### config.mk
export PLATFORM = asap7
export DESIGN_NAME = conv_mem_fsm
export DESIGN_NICKNAME = d
export VERILOG_FILES = /design/src/rtl/conv_mem_fsm.sv
export SDC_FILE = /design/constraint.sdc
export NUM_CORES = 1
export LEC_CHECK = 0
export BUFFER_PORTS_ARGS = -buffer_cell BUFx2_ASAP7_75t_R
export CAP_MARGIN = 20
export CORE_ASPECT_RATIO = 0.7
export CORE_UTILIZATION = 53
export CORNER = TC
export DETAILED_ROUTE_END_ITERATION = 8
export GPL_TIMING_DRIVEN = 0
export PLACE_DENSITY = 0.76
export SLEW_MARGIN = 25
export SYNTH_ARGS = -nofsm -noshare
export SYNTH_HDL_FRONTEND = slang
export SYNTH_SLANG_ARGS = --single-unit
### constraint.sdc
# times in ps, capacitances in fF
create_clock -name i_CLK -period 1110 [get_ports i_CLK]
set_clock_uncertainty 20 [all_clocks]
set_input_delay 277.5 -clock i_CLK [delete_from_list [all_inputs] [get_ports i_CLK]]
set_output_delay 277.5 -clock i_CLK [all_outputs]
set_load 5 [all_outputs]
### src/rtl/conv_mem_fsm.sv
// Memory sequencer between the GPIO control block and the 3x3 convolution unit:
// loads pixels into three column banks, sweeps them into conv, then serves results.
module conv_mem_fsm #(
  parameter int ADDR_W  = 10,
  parameter int N_BANKS = 3,
  parameter int MIN_LEN = 3
) (
  input  logic               i_CLK,
  input  logic               i_rst,
  input  logic               i_load,
  input  logic               i_run,
  input  logic               i_valid,
  input  logic [ADDR_W-1:0]  i_imgLength,
  input  logic               i_res_valid,
  output logic [N_BANKS-1:0] o_we,
  output logic [ADDR_W-1:0]  o_waddr,
  output logic [ADDR_W-1:0]  o_raddr,
  output logic               o_conv_valid,
  output logic               o_out_we,
  output logic [ADDR_W-1:0]  o_out_waddr,
  output logic [ADDR_W-1:0]  o_out_raddr,
  output logic               o_data_valid,
  output logic               o_EOP,
  output logic               o_err,
  output logic [1:0]         dbg_state
);

  localparam int BANK_W = $clog2(N_BANKS + 1);

  typedef enum logic [1:0] {
    S_IDLE = 2'd0,
    S_LOAD = 2'd1,
    S_RUN  = 2'd2,
    S_OUT  = 2'd3
  } state_t;

  state_t state, state_next;

  logic [ADDR_W-1:0] len;
  logic [ADDR_W-1:0] row;
  logic [BANK_W-1:0] bank;
  logic [ADDR_W-1:0] rescnt;
  logic [ADDR_W-1:0] rdptr;
  logic              issue;
  logic              rd_pend;

  logic              start_load, start_run, err_set;
  logic              wr_fire, res_fire, rd_fire;
  logic              load_done;
  logic [ADDR_W-1:0] len_m1, len_m2, len_m3, rescnt_inc;

  assign load_done  = (bank == BANK_W'(N_BANKS));
  assign len_m1     = len - ADDR_W'(1);
  assign len_m2     = len - ADDR_W'(2);
  assign len_m3     = len - ADDR_W'(3);
  assign rescnt_inc = rescnt + ADDR_W'(1);
  assign dbg_state  = state;

  // i_valid / i_res_valid are single-cycle strobes with no back-pressure: a strobe
  // sampled on a rising edge is acted on at that edge, its effect visible next cycle.
  // A state transition takes priority over any strobe sampled in the same cycle.
  always_comb begin
    state_next = state;
    start_load = 1'b0;
    start_run  = 1'b0;
    err_set    = 1'b0;
    wr_fire    = 1'b0;
    res_fire   = 1'b0;
    rd_fire    = 1'b0;
    case (state)
      S_IDLE: begin
        if (i_load) begin
          if (i_imgLength >= ADDR_W'(MIN_LEN)) begin
            state_next = S_LOAD;
            start_load = 1'b1;
          end else begin
            err_set = 1'b1;
          end
        end
      end
      S_LOAD: begin
        if (i_run) begin
          if (load_done) begin
            state_next = S_RUN;
            start_run  = 1'b1;
          end else begin
            state_next = S_IDLE;
            err_set    = 1'b1;
          end
        end else if (i_valid) begin
          if (load_done) err_set = 1'b1;
          else           wr_fire = 1'b1;
        end
      end
      S_RUN: begin
        if (i_res_valid) begin
          res_fire = 1'b1;
          if (rescnt_inc == len_m2) state_next = S_OUT;
        end
      end
      S_OUT: begin
        if (i_load) begin
          state_next = S_LOAD;
          start_load = 1'b1;
        end else if (i_valid) begin
          rd_fire = 1'b1;
        end
      end
      default: state_next = S_IDLE;
    endcase
  end

  always_ff @(posedge i_CLK or negedge i_rst) begin
    if (!i_rst) state <= S_IDLE;
    else        state <= state_next;
  end

  always_ff @(posedge i_CLK or negedge i_rst) begin
    if (!i_rst) begin
      len          <= '0;
      row          <= '0;
      bank         <= '0;
      rescnt       <= '0;
      rdptr        <= '0;
      issue        <= 1'b0;
      rd_pend      <= 1'b0;
      o_we         <= '0;
      o_waddr      <= '0;
      o_raddr      <= '0;
      o_conv_valid <= 1'b0;
      o_out_we     <= 1'b0;
      o_out_waddr  <= '0;
      o_out_raddr  <= '0;
      o_data_valid <= 1'b0;
      o_EOP        <= 1'b0;
      o_err        <= 1'b0;
    end else begin
      o_we         <= '0;
      o_out_we     <= 1'b0;
      o_data_valid <= rd_pend;
      rd_pend      <= 1'b0;
      o_conv_valid <= issue;

      if (err_set) o_err <= 1'b1;

      if (wr_fire) begin
        o_we    <= N_BANKS'(1) << bank;
        o_waddr <= row;
        if (row == len_m1) begin
          row  <= '0;
          bank <= bank + BANK_W'(1);
        end else begin
          row <= row + ADDR_W'(1);
        end
      end

      // Read sweep: one address per cycle, conv_valid trails by the BRAM latency.
      if (start_run) begin
        o_raddr <= '0;
        issue   <= 1'b1;
      end else if (issue) begin
        if (o_raddr == len_m1) issue   <= 1'b0;
        else                   o_raddr <= o_raddr + ADDR_W'(1);
      end

      if (res_fire) begin
        o_out_we    <= 1'b1;
        o_out_waddr <= rescnt;
        rescnt      <= rescnt_inc;
        if (rescnt_inc == len_m2) o_EOP <= 1'b1;
      end

      // Output bank holds L-2 results, so the read pointer wraps after L-3.
      if (rd_fire) begin
        o_out_raddr <= rdptr;
        rdptr       <= (rdptr == len_m3) ? '0 : rdptr + ADDR_W'(1);
        rd_pend     <= 1'b1;
      end

      if (start_load) begin
        if (state == S_IDLE) len <= i_imgLength;
        row          <= '0;
        bank         <= '0;
        rescnt       <= '0;
        rdptr        <= '0;
        issue        <= 1'b0;
        rd_pend      <= 1'b0;
        o_we         <= '0;
        o_waddr      <= '0;
        o_raddr      <= '0;
        o_conv_valid <= 1'b0;
        o_out_we     <= 1'b0;
        o_out_waddr  <= '0;
        o_out_raddr  <= '0;
        o_data_valid <= 1'b0;
        o_EOP        <= 1'b0;
      end
    end
  end

endmodule
==> results.json <==
{
  "status": "completed",
  "reg2reg_slack_ps": 701,
  "vias": 6628,
  "area_growth_pct": 15.4,
  "cts_buffer_depth": 2,
  "ys_seq_area_frac": 0.395,
  "dieWidth_um": 17.6,
  "crit_family": "buffers and inverters",
  "period_minus_slack_ps": 532,
  "cp.depth": 8,
  "final_antenna_net_count": 0,
  "irDropWorstVdd_mv": 1.40,
  "num-fill-cells": 876,
  "cp.arrival_ps": 561,
  "cts-root-buf": "BUFx4",
  "finalSetupViolCount": 0,
  "grt_overflow": 0,
  "critPathMaxStageDelay_ps": 47,
  "vias_per_cell": 7.32,
  "grt_pass1_wl_mm": 3.00,
  "yosysWarnings": 1,
  "rsz0062_at_grt": "false",
  "wl_per_cell_um": 2.06,
  "netlist_area_um2": 90.2,
  "r2r_end": "o_EOP",
  "yosys.area_share.simple": 0.243,
  "cp_data_required_time_ps": 1139,
  "syn_inst": 650,
  "p_per_area_mw_per_mm2": 2640,
  "period_share": 0.480,
  "synth_top_flop_cell": "DFFASRHQNx1",
  "synth_comb_area_leader": "simple AND/OR/NAND/NOR gates",
  "num_antenna_cells": 0,
  "cp-startpoint": "i_imgLength[5]",
  "ctsHtreeMaxLevel": 3,
  "synthArstFlopShare": 1.00,
  "yosys.area_share.adder": 0.00146,
  "syn_area_per_cell_um2": 0.139,
  "synth.distinct_cells": 40,
  "final_nets": 837,
  "tightestPinTransition_ps": 74.1,
  "drive_gt1_frac": 0.339,
  "path_max_fanout": 10,
  "port_buffers": 65,
  "dr.pass1.iters": 4,
  "ys_ff_latch": 94,
  "die_area_um2": 227,
  "whs_path_depth": 1,
  "num_io_pins": 66,
  "finalHoldViolCount": 0,
  "numCtsBuffers": 9,
  "post-dp-hpwl_mm": 1.41,
  "endpoint_kind": "register",
  "grtUsageTotal": 0.102,
  "critPathSlowestCell": "OR4x1",
  "tns_ps": 0,
  "ctsResizeCount": 0,
  "cts_setup_buffers": 0,
  "clkTransAtPathRegs_ps": 28,
  "path_cells": "BUFx2 -> OR4x1 -> OA31x2 -> OAI21x1 -> BUFx2 -> BUFx2 -> BUFx2 -> AND3x1",
  "slew_headroom": 0.768,
  "power_leakage_nw": 78.2,
  "fp.dieH_um": 12.9,
  "cap_violations": 0,
  "core-area_um2": 168,
  "synth_compound_area_frac": 0.171,
  "rows": 40,
  "clkLatencyLatePin_ps": 68,
  "first_iter_violations": 172,
  "timing.critical_path.to": "rescnt[1]",
  "gp_congestion": 0.575,
  "cpMostUsedCell": "BUFx2",
  "start_util": 0.537,
  "cts_hold_buffers": 0,
  "r2r_start": "rescnt[0]",
  "drc": 0,
  "synth-xor-area-share": 0.102,
  "path_class": "in -> reg",
  "grt_start_max_net_pins": 47,
  "max_freq_ghz": 1.88,
  "finalMaxSlewViolations": 0,
  "cp.buffers_inverters": 4,
  "cts_sinks": 94,
  "cts_tree": "done",
  "hold_path.class": "reg -> reg",
  "holdWs_ps": 33.6,
  "grt_pass1_vias": 6094,
  "start_kind": "primary input",
  "reg2reg_depth": 8,
  "routed_wl_mm": 1.87
}
## kinds of logic after synthesis
family / Yosys count
flops: 94
buf+inv: 135
fa+ha+maj: 1
simple gates: 230
other cells: 1
compound gates: 132
xor+xnor: 57
## Yosys cell counts, types with 9 or more instances
cell type / count / area [um2]
DFFASRHQNx1: 94 / 35.6
INVx1: 87 / 3.81
NAND2x1: 47 / 4.11
NOR2x1: 36 / 3.15
OA211x2: 36 / 4.20
XNOR2x2: 36 / 5.77
AO21x1: 33 / 2.89
BUFx2: 33 / 2.41
AND3x1: 32 / 2.80
OR3x1: 27 / 2.36
AND2x2: 25 / 2.19
OA21x2: 16 / 1.63
OAI21x1: 16 / 1.87
XOR2x2: 15 / 2.41
OR4x1: 14 / 1.43
AND4x1: 13 / 1.33
OR2x2: 9 / 0.787
OR5x1: 9 / 1.05
## per-layer routing
layer,track usage,up-vias,routed length (um)
M1,-,2428,-
M5,0.0202,0,35
M4,0.0300,40,205
M7,0,-,0
M3,0.195,434,893
M2,0.258,3726,735
M6,0,0,0
## worst min path at each step
stage / startpoint / slack, ps / end
floorplan: rd_pend / 33 / o_data_valid
global placement: rd_pend / 33 / o_data_valid
detailed placement: rd_pend / 35 / o_data_valid
CTS: rd_pend / 34 / o_data_valid
global route: rd_pend / 35 / o_data_valid
finish: rd_pend / 34 / o_data_valid
## through the flow
step	cell area (um2)	cells	power [mW]	setup WS [ps]	util
after floorplan	94.2	743	0.196	577	-
after global placement	101	888	0.213	516	0.603
after detailed placement	102	890	0.216	511	0.608
after CTS	104	906	0.275	583	0.620
after global routing	104	906	0.284	574	0.620
final	104	906	0.275	578	0.620
## flip-flops by register name, summed over array words and instances (netlist names)
signal / cells
bank: 2
dbg_state: 2
issue: 1
len: 10
o_EOP: 1
o_conv_valid: 1
o_data_valid: 1
o_err: 1
o_out_raddr: 10
o_out_waddr: 10
o_out_we: 1
o_raddr: 10
o_waddr: 10
o_we: 3
rd_pend: 1
rdptr: 10
rescnt: 10
row: 10
## layout by cell type, fill, tap and decap left out, drive strengths merged
cell,instances
OA211,36
OAI21,16
AO31,3
INV,92
MAJ,1
NOR3,4
OA21,16
OR5,9
AND2,25
XNOR2,42
AND4,14
AOI211,5
TIEHI,94
NAND2,47
XOR2,15
AO32,3
AO221,7
OR2,9
AND5,5
NAND3,6
OA31,2
BUF,125
AO21,34
OR4,15
NOR2,36
AOI21,8
OAI22,1
DFFASRHQN,94
AND3,33
CKINVDC,1
AO211,1
OR3,27
## power by group
group | switching [mW] | total (mW) | internal (mW)
logic | 0.0681 | 0.131 | 0.0626
clock network | 0.0368 | 0.0603 | 0.0235
registers | 0.00779 | 0.0842 | 0.0764
## final cells by class
cell class,instances,area (um2),area share
multi-input cells,420,46.6,0.448
flip-flops and latches,94,35.6,0.342
repair buffers,67,5.53,0.0531
tie cells,94,4.11,0.0395
plain buffers,47,3.98,0.0383
inverters,88,3.86,0.0371
well taps,80,2.33,0.0224
clock buffers,11,1.27,0.0122
clock inverters,5,0.700,0.00673
## worst register-to-register path: cells and delay by family, from the launching register on
kind	cells	stage delay [ps]
AND/OR/NAND/NOR	4	199
buffers and inverters	1	27
flip-flops	1	83
AO/OA/AOI/OAI	3	60
Power figures use the tool's default switching activity.
